[config.mk]
export PLATFORM = ihp-sg13g2
export DESIGN_NAME = io1_bscan_ctl
export DESIGN_NICKNAME = d
export VERILOG_FILES = /design/src/rtl/io1_bscan_pkg.sv /design/src/rtl/io1_bscan_tck_gen.sv /design/src/rtl/io1_bscan_ctl.sv
export SDC_FILE = /design/constraint.sdc
export NUM_CORES = 1
export LEC_CHECK = 0
export BUFFER_PORTS_ARGS = -buffer_cell sg13g2_buf_2
export CAP_MARGIN = 5
export CORE_UTILIZATION = 30
export DETAILED_ROUTE_END_ITERATION = 10
export PLACE_DENSITY = 0.56
export SLEW_MARGIN = 20
export SYNTH_ARGS = -nofsm -noshare
export SYNTH_HDL_FRONTEND = slang
export SYNTH_SLANG_ARGS = --single-unit
[constraint.sdc]
create_clock -name clk -period 1.2 [get_ports clk]
set_clock_uncertainty 0.15 [all_clocks]
set_input_delay 0.06 -clock clk [delete_from_list [all_inputs] [get_ports clk]]
set_output_delay 0.06 -clock clk [all_outputs]
set_load 0.01 [all_outputs]
[src/rtl/io1_bscan_pkg.sv]
// Shared types and defaults for the io1 pad-ring boundary-scan controller.
package io1_bscan_pkg;

  localparam int unsigned CHAIN_LEN_DEF = 43;
  localparam int unsigned HALF_DEF      = 2;

  typedef enum logic [2:0] {
    ST_IDLE,
    ST_CAPTURE,
    ST_SHIFT,
    ST_UPDATE,
    ST_DONE
  } state_e;

  // Width of a counter that must reach n inclusive.
  function automatic int unsigned cnt_width(input int unsigned n);
    return $clog2(n + 32'd1);
  endfunction

endpackage

[src/rtl/io1_bscan_tck_gen.sv]
// Scan-clock generator: HALF cycles low then HALF cycles high per pulse while run_i is set,
// with strobes flagging the cycle before the rising edge and before the end of a pulse.
module io1_bscan_tck_gen
  import io1_bscan_pkg::*;
#(
  parameter int unsigned HALF = HALF_DEF
) (
  input  logic clk,
  input  logic reset,
  input  logic run_i,
  output logic tck_o,
  output logic rise_tick_o,
  output logic fall_tick_o
);

  localparam int unsigned     PW      = (2 * HALF > 1) ? $clog2(2 * HALF) : 1;
  localparam logic [PW-1:0]   PH_RISE = PW'(HALF - 1);
  localparam logic [PW-1:0]   PH_HIGH = PW'(HALF);
  localparam logic [PW-1:0]   PH_LAST = PW'(2 * HALF - 1);

  logic [PW-1:0] ph_q, ph_d;
  logic          active_q;

  // Phase 0 is the first low cycle of a pulse; the first cycle after run rises stays at 0.
  always_comb begin
    ph_d = '0;
    if (active_q && (ph_q != PH_LAST)) ph_d = ph_q + PW'(1);
  end

  always_ff @(posedge clk) begin
    if (reset) begin
      ph_q        <= '0;
      active_q    <= 1'b0;
      tck_o       <= 1'b0;
      rise_tick_o <= 1'b0;
      fall_tick_o <= 1'b0;
    end else begin
      ph_q        <= ph_d;
      active_q    <= run_i;
      tck_o       <= run_i && (ph_d >= PH_HIGH);
      rise_tick_o <= run_i && (ph_d == PH_RISE);
      fall_tick_o <= run_i && (ph_d == PH_LAST);
    end
  end

endmodule

[src/rtl/io1_bscan_ctl.sv]
// Boundary-scan chain controller: one start runs capture -> shift -> update over the pad ring.
// Define IO1_BSCAN_CAPTURE_EN to include the CAPTURE pulse ahead of shifting.
module io1_bscan_ctl
  import io1_bscan_pkg::*;
#(
  parameter int unsigned CHAIN_LEN = CHAIN_LEN_DEF,
  parameter int unsigned HALF      = HALF_DEF
) (
  input  logic                 clk,
  input  logic                 reset,
  input  logic                 start,
  input  logic                 mode_req,
  input  logic [CHAIN_LEN-1:0] wr_data,
  output logic                 busy,
  output logic                 done,
  output logic [CHAIN_LEN-1:0] rd_data,
  output logic                 bscan_in,
  input  logic                 bscan_out,
  output logic                 BScanClock,
  output logic                 BScanShift,
  output logic                 BScanUpdate,
  output logic                 BScanMode
);

  localparam int unsigned   CW       = cnt_width(CHAIN_LEN);
  localparam logic [CW-1:0] CNT_LAST = CW'(CHAIN_LEN);

  state_e               state_q, state_d;
  logic [CHAIN_LEN-1:0] sreg_q, sreg_d;
  logic [CHAIN_LEN-1:0] rx_q, rx_d;
  logic [CHAIN_LEN-1:0] rd_q, rd_d;
  logic [CW-1:0]        cnt_q, cnt_d;
  logic                 busy_q, busy_d;
  logic                 done_q, done_d;
  logic                 bin_q, bin_d;
  logic                 shift_q, shift_d;
  logic                 upd_q, upd_d;
  logic                 mode_q, mode_d;
  logic                 run_c;
  logic                 rise_tick, fall_tick;

  io1_bscan_tck_gen #(.HALF(HALF)) u_tck_gen (
    .clk         (clk),
    .reset       (reset),
    .run_i       (run_c),
    .tck_o       (BScanClock),
    .rise_tick_o (rise_tick),
    .fall_tick_o (fall_tick)
  );

  // Controls change only on fall_tick, i.e. at the start of a low phase.
  always_comb begin
    state_d = state_q;
    sreg_d  = sreg_q;
    rx_d    = rx_q;
    rd_d    = rd_q;
    cnt_d   = cnt_q;
    busy_d  = busy_q;
    done_d  = 1'b0;
    bin_d   = bin_q;
    shift_d = shift_q;
    upd_d   = upd_q;
    mode_d  = mode_q;
    case (state_q)
      ST_IDLE: begin
        if (start) begin
          sreg_d = wr_data;
          mode_d = mode_req;
          busy_d = 1'b1;
          cnt_d  = '0;
`ifdef IO1_BSCAN_CAPTURE_EN
          state_d = ST_CAPTURE;
          shift_d = 1'b0;
          bin_d   = 1'b0;
`else
          state_d = ST_SHIFT;
          shift_d = 1'b1;
          bin_d   = wr_data[CHAIN_LEN-1];
`endif
        end
      end
`ifdef IO1_BSCAN_CAPTURE_EN
      ST_CAPTURE: begin
        if (fall_tick) begin
          state_d = ST_SHIFT;
          shift_d = 1'b1;
          bin_d   = sreg_q[CHAIN_LEN-1];
        end
      end
`endif
      ST_SHIFT: begin
        if (rise_tick) begin
          rx_d  = {rx_q[CHAIN_LEN-2:0], bscan_out};
          cnt_d = cnt_q + CW'(1);
        end
        if (fall_tick) begin
          if (cnt_q == CNT_LAST) begin
            state_d = ST_UPDATE;
            shift_d = 1'b0;
            upd_d   = 1'b1;
            bin_d   = 1'b0;
          end else begin
            sreg_d = {sreg_q[CHAIN_LEN-2:0], 1'b0};
            bin_d  = sreg_q[CHAIN_LEN-2];
          end
        end
      end
      ST_UPDATE: begin
        if (fall_tick) begin
          state_d = ST_DONE;
          upd_d   = 1'b0;
          busy_d  = 1'b0;
          done_d  = 1'b1;
          rd_d    = rx_q;
        end
      end
      ST_DONE: state_d = ST_IDLE;
      default: state_d = ST_IDLE;
    endcase
  end

  assign run_c = (state_d == ST_CAPTURE) || (state_d == ST_SHIFT) || (state_d == ST_UPDATE);

  always_ff @(posedge clk) begin
    if (reset) begin
      state_q <= ST_IDLE;
      sreg_q  <= '0;
      rx_q    <= '0;
      rd_q    <= '0;
      cnt_q   <= '0;
      busy_q  <= 1'b0;
      done_q  <= 1'b0;
      bin_q   <= 1'b0;
      shift_q <= 1'b0;
      upd_q   <= 1'b0;
      mode_q  <= 1'b0;
    end else begin
      state_q <= state_d;
      sreg_q  <= sreg_d;
      rx_q    <= rx_d;
      rd_q    <= rd_d;
      cnt_q   <= cnt_d;
      busy_q  <= busy_d;
      done_q  <= done_d;
      bin_q   <= bin_d;
      shift_q <= shift_d;
      upd_q   <= upd_d;
      mode_q  <= mode_d;
    end
  end

  assign busy        = busy_q;
  assign done        = done_q;
  assign rd_data     = rd_q;
  assign bscan_in    = bin_q;
  assign BScanShift  = shift_q;
  assign BScanUpdate = upd_q;
  assign BScanMode   = mode_q;

endmodule

==> summary.md, run 1 <==
| Metric | Value |
|---|---|
| Routed length per placed instance | 22.80 um |
| CORE AREA | 46750 sq um |
| Clock net sink count | between 100 and 150 |
| Power per standard cell area | 663.8 nW/um^2 |
| Routed length on Metal2 | 15790 um |
| Num ports | a little under 100 |
| Core occupancy in the finished layout | 43.69% |
| Area after DPL | 16930 sq um |
| Routed wire length | between 20000 and 30000 um |
| Number of standard-cell rows in the floorplan | 57 |
| Fraction of final layout cells with drive strength greater than 1 | 34.79% |
| Post-layout total power | 13.55 mW |
| Number of antenna violations at the first check in global routing | 0 |
| Maximum vdd ir drop | 13720 uV |
| Final worst setup slack | -0.01055 ns |
| Number of cells produced by synthesis | roughly 820 |
| Critical path capture point type | register |
| Final Net Count | 1300 |
| Unrepaired setup endpoints after global routing | yes |
| Mean instance size in the synthesized netlist | 17.40 sq um |
| Final Hold Violating Endpoints | 3 |
| Metal3 Wirelength | 12750 um |
| Transition time at the pin with the least slew margin | 0.2478 ns |
| Fin crit share | 100.9% |
| Final Instance Area | around 20000 sq um |
| Die Area | 63700 sq um |
| Critical Path Source Type | register |
| Width of the chip | between 200 and 300 um |
| Number of filler cells placed in the layout | 2784 |
| Combined area of all synthesized cells | 14180 sq um |
| Type of the most critical hold path | in -> reg |
| Uppermost layer routed | Metal5 |
| Count of cell types in the netlist | 36 |
| Failing checks | negative hold slack, max-fanout violations, negative setup slack |
| Via count of the first global-routing pass | 7142 |
| Cell with the largest stage delay on the worst path | dfrbpq_2 |
| Post-synth top area share | 51.14% |
| Final global-route overflow total | 0 |
| Data required time of the critical path | 1.30 ns |
| Final slew viol count | 0 |
| Post-layout minimum cycle time | 1.211 ns |
| Worst slack, placed | -0.07750 ns |
| Number of vias per cell | 5.186 |
| Starting utilization of the core area | 30.33% |
| Vert. Die Dim | 252.4 um |
| CTS buffer count | 49 |
| Worst slew margin relative to its limit | between 90% and 100% |
| Overall global routing resource usage | under 10% |
| Number of diodes added for antenna fixing | 0 |
| Clock insertion delay at the later pin of the skew report | 0.38 ns |
| Worst path cell trace | nand2b_2 -> a21o_2 -> buf_4 -> buf_1 -> nor4_2 -> nor3_2 |
| Yosys Warn Count | 1 |
| Number of failing setup endpoints in the final timing report | 3 |
| Clock Path Buffers | 3 |
| Drt first-iter violations | 203 |
| Final RePlAce weighted congestion | between 0.5 and 0.6 |
| Number of vias after detailed routing | 6545 |
| Routed length on Metal4 | 224 um |
| Tapcell Cnt | 0 |
| CTS Root Buffer Type | buf_8 |
| Number of routed nets with antenna violations | 0 |
| Buffers on Ports | between 90 and 100 |
| Number of max-fanout violations in the final report | 1 |
| DP HPWL | 20400 um |
| Ranking of synthesized cells by area | dfrbpq_1 51%, a21oi_1 11%, nand2_1 9.1% |
| Achievable clock frequency | ~830 MHz |
| Clock-pin slew reported for the worst setup and hold paths after clock tree synthesis | 0.03 ns |
| Sequential area share after synthesis | around 51% |
| Remaining routing DRC violations | 0 |
| Number of synthesized register bits | 148 |
| TritonCTS clock tree | built |
| Arrival time of the worst setup path | 1.31 ns |
| Synth top cells by count | 178 x nand2_1, 171 x a21oi_1, 148 x dfrbpq_1, 45 x and3_1, 45 x inv_1 |
| Pin count of the biggest net entering global routing | 17 |
| Area growth from synthesis to final layout | 44.04% |
| Leading register cell type out of synthesis | dfrbpq_1 |
| Largest incremental delay on the critical path | 0.20 ns |
| First-pass GRT wire length | 44830 um |
| Total leakage power | 1799 nW |
| Max-Cap Viols | 0 |
| Category of the critical setup timing path | reg -> reg |
| First-pass detailed-route iteration total | 4 |
| Most common cell in the synthesized netlist | nand2_1 |
| Critical path peak fanout | 7 |
| Worst slack on hold paths | -0.01570 ns |
| Outcome | finished with violations |
| Cell accounting for the most synthesized area | dfrbpq_1 |
| H-Tree Level Count | 5 |
==> what timing repair did <==
| item | CTS | global route |
|---|---|---|
| pin swaps | 8 | 56 |
| setup buffers | 3 | 10 |
| gates resized for setup | 8 | 171 |
| endpoints found under the setup margin | 69 | 96 |
| hold buffers | 46 | 1 |
| hold endpoints to repair | 74 | 4 |
==> path summary, 6_finish.rpt <==
| kind | from | endpoint | slack [ns] | cells after the start |
|---|---|---|---|---|
| min reg2reg | u_tck_gen.ph_q[1]$_SDFF_PP0_ | u_tck_gen.rise_tick_o$_SDFF_PP0_ | 0.12 | 1 |
| min | start | BScanMode$_SDFFE_PP0P_ | -0.02 | 5 |
| max reg2reg | u_tck_gen.active_q$_SDFF_PP0_ | sreg_q[41]$_SDFFE_PP0P_ | -0.01 | 6 |
| max | u_tck_gen.active_q$_SDFF_PP0_ | sreg_q[41]$_SDFFE_PP0P_ | -0.01 | 6 |
==> state kept, by name (all words and copies together) (netlist names) <==
signal,cells
BScanMode,1
BScanShift,1
BScanUpdate,1
bscan_in,1
busy,1
cnt_q,6
done,1
rd_data,43
rx_q,43
sreg_q,42
state_q,2
u_tck_gen.active_q,1
u_tck_gen.fall_tick_o,1
u_tck_gen.ph_q,2
u_tck_gen.rise_tick_o,1
u_tck_gen.tck_o,1
==> stage by stage <==
stage	instances	TNS [ns]
final	1262	-0.01366
after global routing	1262	-3.253
after CTS	1251	-0.01626
after detailed placement	1141	-2.085
after global placement	1141	-2.160
after floorplan	962	0
==> critical path: cells and delay by family, from the launching register on <==
kind | cells | cell delay (ns)
buffers and inverters | 2 | 0.21
AO/OA/AOI/OAI | 1 | 0.17
flip-flops | 1 | 0.20
AND/OR/NAND/NOR | 3 | 0.37
==> report_power, final <==
group | switching (mW) | internal, mW | total [mW]
sequential | 0.0466 | 6.84 | 6.89
clock | 1.82 | 3.98 | 5.80
combinational | 0.439 | 0.426 | 0.865
total | 2.30 | 11.3 | 13.6
==> placed cells by master, fill, tap and decap left out, types with 3 or more instances in the layout <==
| cell type | instances |
|---|---|
| tiehi | 148 |
| dfrbpq_1 | 144 |
| a21oi_1 | 132 |
| buf_2 | 121 |
| nand2_1 | 111 |
| buf_1 | 84 |
| buf_8 | 78 |
| nand2_2 | 67 |
| inv_1 | 57 |
| dlygate4sd3_1 | 47 |
| a21oi_2 | 45 |
| and3_1 | 45 |
| nor3_2 | 40 |
| nor4_2 | 39 |
| buf_16 | 26 |
| buf_4 | 11 |
| nor2_1 | 8 |
| o21ai_1 | 6 |
| nor3_1 | 6 |
| nand4_1 | 4 |
| nand3_1 | 4 |
| nor2b_1 | 4 |
| nor4_1 | 4 |
| dfrbpq_2 | 4 |
| nor2_2 | 3 |
| and2_1 | 3 |
==> layer usage <==
layer	GRT usage [%]	vias to the layer above
Metal3	9.702	37
Metal4	0.02030	2
Metal2	14.13	2873
Metal5	0	-
Metal1	-	3633
==> final cells by class <==
cell class	count	area, sq um	share of cell area, %
clock inverters	12	65.32	0.3199
inverters	45	244.9	1.199
repair buffers	318	4150	20.32
tie cells	148	1074	5.260
clock buffers	49	1504	7.366
flip-flops and latches	148	7258	35.54
multi-input cells	542	6125	30.00
==> cells by family (layout without fill, tap and decap cells) <==
family	count (synthesis)	in the layout	synth area share, %
flops	148	148	51.14
buf+inv	124	424	9.099
other cells	1	148	0.05119
mux	2	2	0.2560
xor+xnor	4	4	0.4095
simple gates	349	349	26.73
compound gates	187	187	12.31
No activity file was read; power rests on OpenSTA's default activity.
==> run 2: changes to the inputs <==
--- a/config.mk
+++ b/config.mk
@@ -10,6 +10,7 @@
 export CORE_UTILIZATION = 30
 export DETAILED_ROUTE_END_ITERATION = 10
 export PLACE_DENSITY = 0.56
+export REMOVE_ABC_BUFFERS = 1
 export SLEW_MARGIN = 20
 export SYNTH_ARGS = -nofsm -noshare
 export SYNTH_HDL_FRONTEND = slang
==> summary.md, run 2 (synthesis results as in run 1) <==
| Metric | Value |
|---|---|
| Outcome | finished with violations |
| Failing checks | max-fanout violations, negative setup slack |
| Path length in cells of the critical path | 6 |
| Routed wire length | 29040 um |
| Post-layout minimum cycle time | 1.206 ns |
| Cell internal pwr | roughly 11 mW |
| Final slew viol count | 0 |
| CTS buffer count | 49 |
| Pin count of the biggest net entering global routing | 17 |
| First-pass GRT wire length | 45720 um |
| Part of the power in combinational logic | between 6 and 7% |
| Commonest non-fill, non-tap cells in the layout | 148 x tiehi, 144 x dfrbpq_1, 135 x nand2_1 |
| Tapcell Cnt | 0 |
| Number of antenna violations at the first check in global routing | 0 |
| Fraction of power spent switching nets | 16.85% |
| Total buffers and inverters traversed by the critical path | 2 |
| Routed length on Metal4 | 92 um |
| First-pass detailed-route iteration total | 4 |
| TritonCTS clock tree | built |
| Achievable clock frequency | around 830 MHz |
| Final Net Count | about 1300 |
| Overall global routing resource usage | 5.930% |
| Die Area | around 64000 sq um |
| Final worst setup slack | -0.006167 ns |
| Critical path peak fanout | 8 |
| Fraction of final layout cells with drive strength greater than 1 | between 30% and 40% |
| Cell count of the worst hold path | 4 |
| Number of diodes added for antenna fixing | 0 |
| Data required time of the critical path | 1.30 ns |
| Routed length on Metal2 | 15560 um |
| Largest incremental delay on the critical path | 0.19 ns |
| Number of vias after detailed routing | about 6600 |
| Num ports | 98 |
| Post-layout total power | 13.58 mW |
| Category of the critical setup timing path | reg -> reg |
| Worst path cell trace | nand2b_2 -> a21o_2 -> buf_8 -> buf_16 -> nor4_2 -> nor3_2 |
| Clock-pin slew reported for the worst setup and hold paths after clock tree synthesis | about 0.030 ns |
| Most common library cell in the layout ignoring fill and taps | tiehi |
| Width of the chip | 252.4 um |
| CORE AREA | 46750 sq um |
| Core occupancy in the finished layout | 44.25% |
| H-Tree Level Count | 5 |
| Transition time at the pin with the least slew margin | approximately 0.19 ns |
| Number of max-fanout violations in the final report | 1 |
| Type of the most critical hold path | in -> reg |
| Total area of multi-input combinational cells | 6085 sq um |
| DP HPWL | 21050 um |
| Cell with the largest stage delay on the worst path | dfrbpq_2 |
| Number of vias per cell | 5.190 |
| Max-Cap Viols | 0 |
| Final global-route overflow total | 0 |
| Drt first-iter violations | 250 |
| Crit path max-delay family | simple AND/OR/NAND/NOR gates |
| Total area of sequential cells | 7258 sq um |
| Clock share of power | 42.5% |
| WHS Endpoint | sreg_q[0]$_SDFFE_PP0P_ |
| Clock net sink count | ~150 |
| Critical path capture point type | register |
| Vert. Die Dim | 252.4 um |
| Worst slack, placed | -0.1495 ns |
| Critical Path Source Type | register |
| CTS Root Buffer Type | buf_8 |
| Total leakage power | between 1500 and 2000 nW |
| Number of standard-cell rows in the floorplan | 57 |
| Power per standard cell area | between 600 and 700 nW/um^2 |
| Clock Path Buffers | 3 |
| Maximum vdd ir drop | between 10000 and 15000 uV |
| Buffers on Ports | 97 |
| Worst reg2reg path depth | 6 |
| Setup slack of the most critical reg-to-reg path | -0.006 ns |
| Arrival time of the worst setup path | roughly 1.3 ns |
| Sequential cell fraction of total power | 50.7% |
| Metal3 Wirelength | ~13000 um |
| Beginning of the worst hold path | wr_data[0] |
| Remaining routing DRC violations | 0 |
| Area growth from synthesis to final layout | 45.89% |
| Final RePlAce weighted congestion | 0.5035 |
| Reg2Reg Launch Point | u_tck_gen.active_q$_SDFF_PP0_ |
| Number of routed nets with antenna violations | 0 |
| Starting utilization of the core area | 30.33% |
| Number of failing setup endpoints in the final timing report | 2 |
| Worst reg2reg path endpoint | sreg_q[5]$_SDFFE_PP0P_ |
| Number of filler cells placed in the layout | between 2000 and 3000 |
| Switching power | 2.289 mW |
| Routed length per placed instance | 22.93 um |
| Unrepaired setup endpoints after global routing | yes |
| Final Hold Violating Endpoints | 0 |
| Clock insertion delay at the later pin of the skew report | between 0.3 and 0.4 ns |
| Worst slew margin relative to its limit | 92.36% |
| Via count of the first global-routing pass | between 7000 and 8000 |
| Fin crit share | 100.5% |
[run 2: cell count changes in the layout (fill, tap and decap cells not counted), sizes merged]
| cell | before | now |
|---|---|---|
| buf | 320 | 324 |
[run 2: through the flow]
step	hold slack, ns	instances	instance area (sq um)	TNS, ns
2_1_floorplan	-0.03728	883	14200	-202.27
3_3_place_gp	0.08799	1144	17140	-4.959
3_5_place_dp	0.08849	1144	17140	-6.654
6_report	0.09162	1266	20680	-0.006787
4_1_cts	-0.08455	1260	19760	-0.2672
5_1_grt	0.08003	1266	20680	-3.531
[run 2: repair_timing]
| item | in CTS | in global routing |
|---|---|---|
| pin swaps | 23 | 52 |
| gates resized for setup | 37 | 140 |
| hold buffers | 46 | 1 |
| setup buffers | 9 | 5 |
| endpoints found under the setup margin | 100 | 127 |
| endpoints found under the hold margin | 81 | 6 |
[run 2: final cells by class]
cell class | instances | area share [%]
sequential | 148 | 35.09
multi-input combinational | 542 | 29.42
timing repair buffer | 322 | 21.53
clock buffer | 49 | 7.272
tie | 148 | 5.193
inverter | 45 | 1.184
clock inverter | 12 | 0.3158
[run 2: worst max path at each step]
stage | start | to | slack, ns
after floorplan | u_tck_gen.active_q$_SDFF_PP0_ | sreg_q[10]$_SDFFE_PP0P_ | -1.79
after global placement | u_tck_gen.active_q$_SDFF_PP0_ | rd_data[36]$_SDFFE_PP0P_ | -0.13
after detailed placement | u_tck_gen.active_q$_SDFF_PP0_ | rd_data[42]$_SDFFE_PP0P_ | -0.15
after CTS | u_tck_gen.active_q$_SDFF_PP0_ | sreg_q[25]$_SDFFE_PP0P_ | -0.03
after global routing | u_tck_gen.active_q$_SDFF_PP0_ | sreg_q[25]$_SDFFE_PP0P_ | -0.07
final | u_tck_gen.active_q$_SDFF_PP0_ | sreg_q[5]$_SDFFE_PP0P_ | -0.006
[run 2: power by group through the flow]
stage / sequential, mW / clock, mW / combinational, mW
final: 6.89 / 5.77 / 0.923
after global routing: 6.90 / 6.14 / 1.01
after CTS: 6.89 / 5.89 / 0.866
after detailed placement: 6.94 / 0 / 0.752
after global placement: 6.94 / 0 / 0.747
after floorplan: 6.95 / 0 / 0.375
[run 2: routing by layer]
metal / track usage [%] / vias to the layer above / part of all wire, %
Metal1: - / 3636 / -
Metal3: 10.10 / 20 / 46
Metal4: 0 / 0 / 0.32
Metal2: 13.98 / 2915 / 54
Metal5: 0 / - / 0
[run 2: tightest hold or removal path, cell delays in order]
cell,delay [ns]
dlygate4sd3_1,0.36
buf_2,0.08
nand2_1,0.03
a21oi_1,0.05
==> run 3: changes to the inputs <==
--- a/config.mk
+++ b/config.mk
@@ -7,9 +7,9 @@
 export LEC_CHECK = 0
 export BUFFER_PORTS_ARGS = -buffer_cell sg13g2_buf_2
 export CAP_MARGIN = 5
-export CORE_UTILIZATION = 30
+export CORE_UTILIZATION = 50
 export DETAILED_ROUTE_END_ITERATION = 10
-export PLACE_DENSITY = 0.56
+export PLACE_DENSITY = 0.78
 export REMOVE_ABC_BUFFERS = 1
 export SLEW_MARGIN = 20
 export SYNTH_ARGS = -nofsm -noshare
==> summary.md, run 3 (synthesis results as in run 1) <==
| Metric | Value |
|---|---|
| Total Negative Setup Slacks | -0.7390 ns |
| Via count of the first global-routing pass | 7025 |
| CORE AREA | 27940 sq um |
| Sequential cell fraction of total power | 50.9% |
| Clock net sink count | 148 |
| First-pass detailed-route iteration total | 5 |
| Number of routed nets with antenna violations | 0 |
| Data required time of the critical path | 1.30 ns |
| Total leakage power | 661.9 nW |
| Number of failing setup endpoints in the final timing report | 37 |
| Part of the power in combinational logic | 6.9% |
| Drt first-iter violations | around 430 |
| Transition time at the pin with the least slew margin | 0.2326 ns |
| Power per standard cell area | 661.4 nW/um^2 |
| Routed length per placed instance | about 24 um |
| Fraction of final layout cells with drive strength greater than 1 | a little over a third |
| Post-layout minimum cycle time | 1.257 ns |
| Starting utilization of the core area | 50.74% |
| Post-layout total power | 13.58 mW |
| Die Area | 41370 sq um |
| Pin count of the biggest net entering global routing | 17 |
| Final worst setup slack | -0.05661 ns |
| Clock share of power | 42.2% |
| Switching power | around 2.3 mW |
| Cell internal pwr | 11.28 mW |
| Routed wire length | 31000 um |
| Fraction of power spent switching nets | between 10% and 20% |
| Inst Count DP | 1130 |
| CTS buffer count | 49 |
| Buffers on Ports | 97 |
| Critical path capture point type | register |
| Final Net Count | 1306 |
| Outcome | finished with violations |
| Number of vias after detailed routing | 7167 |
| Number of vias per cell | 5.652 |
| Remaining routing DRC violations | 0 |
| Cell with the largest stage delay on the worst path | dfrbpq_2 |
| Category of the critical setup timing path | reg -> reg |
| Most frequent cell on the critical path | buf_8 |
| Max-Cap Viols | 0 |
| Num ports | around 100 |
| Unrepaired setup endpoints after global routing | yes |
| Failing checks | max-fanout violations, negative setup slack |
| Maximum vdd ir drop | 25740 uV |
| Clock-pin slew reported for the worst setup and hold paths after clock tree synthesis | 0.03 ns |
| Critical Path Source Type | register |
| Worst path cell trace | nand2b_2 -> nand4_1 -> buf_8 -> buf_8 -> buf_8 -> a21oi_1 -> nor3_2 |
| Worst slack on hold paths | about 0.087 ns |
| Worst slew margin relative to its limit | 90.72% |
| Arrival time of the worst setup path | 1.35 ns |
| Number of diodes added for antenna fixing | 0 |
| First-pass GRT wire length | 45140 um |
| Number of antenna violations at the first check in global routing | 0 |
| Achievable clock frequency | 795.8 MHz |
| Final Hold Violating Endpoints | 0 |
| Tapcell Cnt | 0 |
| Clock Path Buffers | 3 |
| Number of standard-cell rows in the floorplan | 44 |
| Vert. Die Dim | 203.4 um |
| Fin crit share | 104.7% |
| Number of filler cells placed in the layout | 1103 |
| Final slew viol count | 0 |
| H-Tree Level Count | 5 |
| Largest incremental delay on the critical path | between 0.2 and 0.25 ns |
| Most common library cell in the layout ignoring fill and taps | tiehi |
| Number of max-fanout violations in the final report | 1 |
| Total buffers and inverters traversed by the critical path | 3 |
| CTS Root Buffer Type | buf_8 |
| Critical path peak fanout | 8 |
| Area growth from synthesis to final layout | 44.77% |
| Type of the most critical hold path | in -> reg |
| Number of non-filler instances in the completed layout | 1268 |
| Width of the chip | 203.4 um |
| TritonCTS clock tree | built |
| Clock insertion delay at the later pin of the skew report | 0.37 ns |
| Crit path max-delay family | simple AND/OR/NAND/NOR gates |
| DP HPWL | ~20000 um |
| Overall global routing resource usage | 9.113% |
| Commonest non-fill, non-tap cells in the layout | 148 x tiehi, 145 x dfrbpq_1, 138 x nand2_1 |
| Final global-route overflow total | 0 |
| Final RePlAce weighted congestion | 0.5035 |
==> run 3: changes by cell type in the layout (fill, tap and decap cells not counted), sizes merged <==
| cell | before | now |
|---|---|---|
| buf | 324 | 326 |
==> run 3: area by class of cell <==
cell class / instances / area (sq um) / share of cell area, %
Clock inverter: 12 / 65.32 / 0.3182
Clock buffer: 49 / 1504 / 7.329
Timing Repair Buffer: 324 / 4206 / 20.49
Sequential cell: 148 / 7256 / 35.35
Multi-Input combinational cell: 542 / 6174 / 30.08
Tie cell: 148 / 1074 / 5.233
Inverter: 45 / 244.9 / 1.193
==> run 3: timing repair <==
item / CTS / global route
endpoints found under the setup margin: 88 / 123
setup buffers: 12 / 18
pin swaps: 20 / 49
hold endpoints to repair: 76 / 0
hold buffers: 47 / 0
gates resized for setup: 51 / 136
==> run 3: power groups by stage <==
stage	Clock [mW]	Combinational, mW	Sequential [mW]
final	5.73	0.939	6.91
after global placement	0	0.693	6.94
after CTS	5.77	0.831	6.89
after global routing	6.02	1.01	6.91
after floorplan	0	0.375	6.95
after detailed placement	0	0.709	6.94
==> run 3: stage by stage <==
| stage | instance area, sq um | worst slack (ns) | util [%] |
|---|---|---|---|
| finish | 20520 | -0.05661 | 73.45 |
| global route | 20520 | -0.1164 | 73.45 |
| CTS | 19540 | -0.02862 | 69.92 |
| detailed placement | 16860 | -0.05891 | 60.33 |
| global placement | 16860 | -0.05421 | 60.33 |
| floorplan | 14200 | -1.793 | - |
==> run 3: worst paths after layout <==
check | from | to | slack [ns] | depth (start not counted)
hold reg to reg | u_tck_gen.ph_q[1]$_SDFF_PP0_ | u_tck_gen.rise_tick_o$_SDFF_PP0_ | 0.13 | 1
setup / recovery | u_tck_gen.active_q$_SDFF_PP0_ | sreg_q[35]$_SDFFE_PP0P_ | -0.06 | 7
hold / removal | mode_req | BScanMode$_SDFFE_PP0P_ | 0.09 | 4
setup reg to reg | u_tck_gen.active_q$_SDFF_PP0_ | sreg_q[35]$_SDFFE_PP0P_ | -0.06 | 7
==> run 3: routing by layer <==
layer / vias up / GRT usage, % / routed length [um]
Metal2: 3328 / 24.14 / 17590
Metal5: - / 0 / 0
Metal4: 0 / 0 / 1007
Metal3: 193 / 13.51 / 12400
Metal1: 3646 / - / -
==> run 3: worst reg2reg max path: stages (launching register included) <==
cell and delay (ns):
dfrbpq_2 0.21, nand2b_2 0.12, nand4_1 0.18, buf_8 0.13
buf_8 0.08, buf_8 0.09, a21oi_1 0.12, nor3_2 0.07
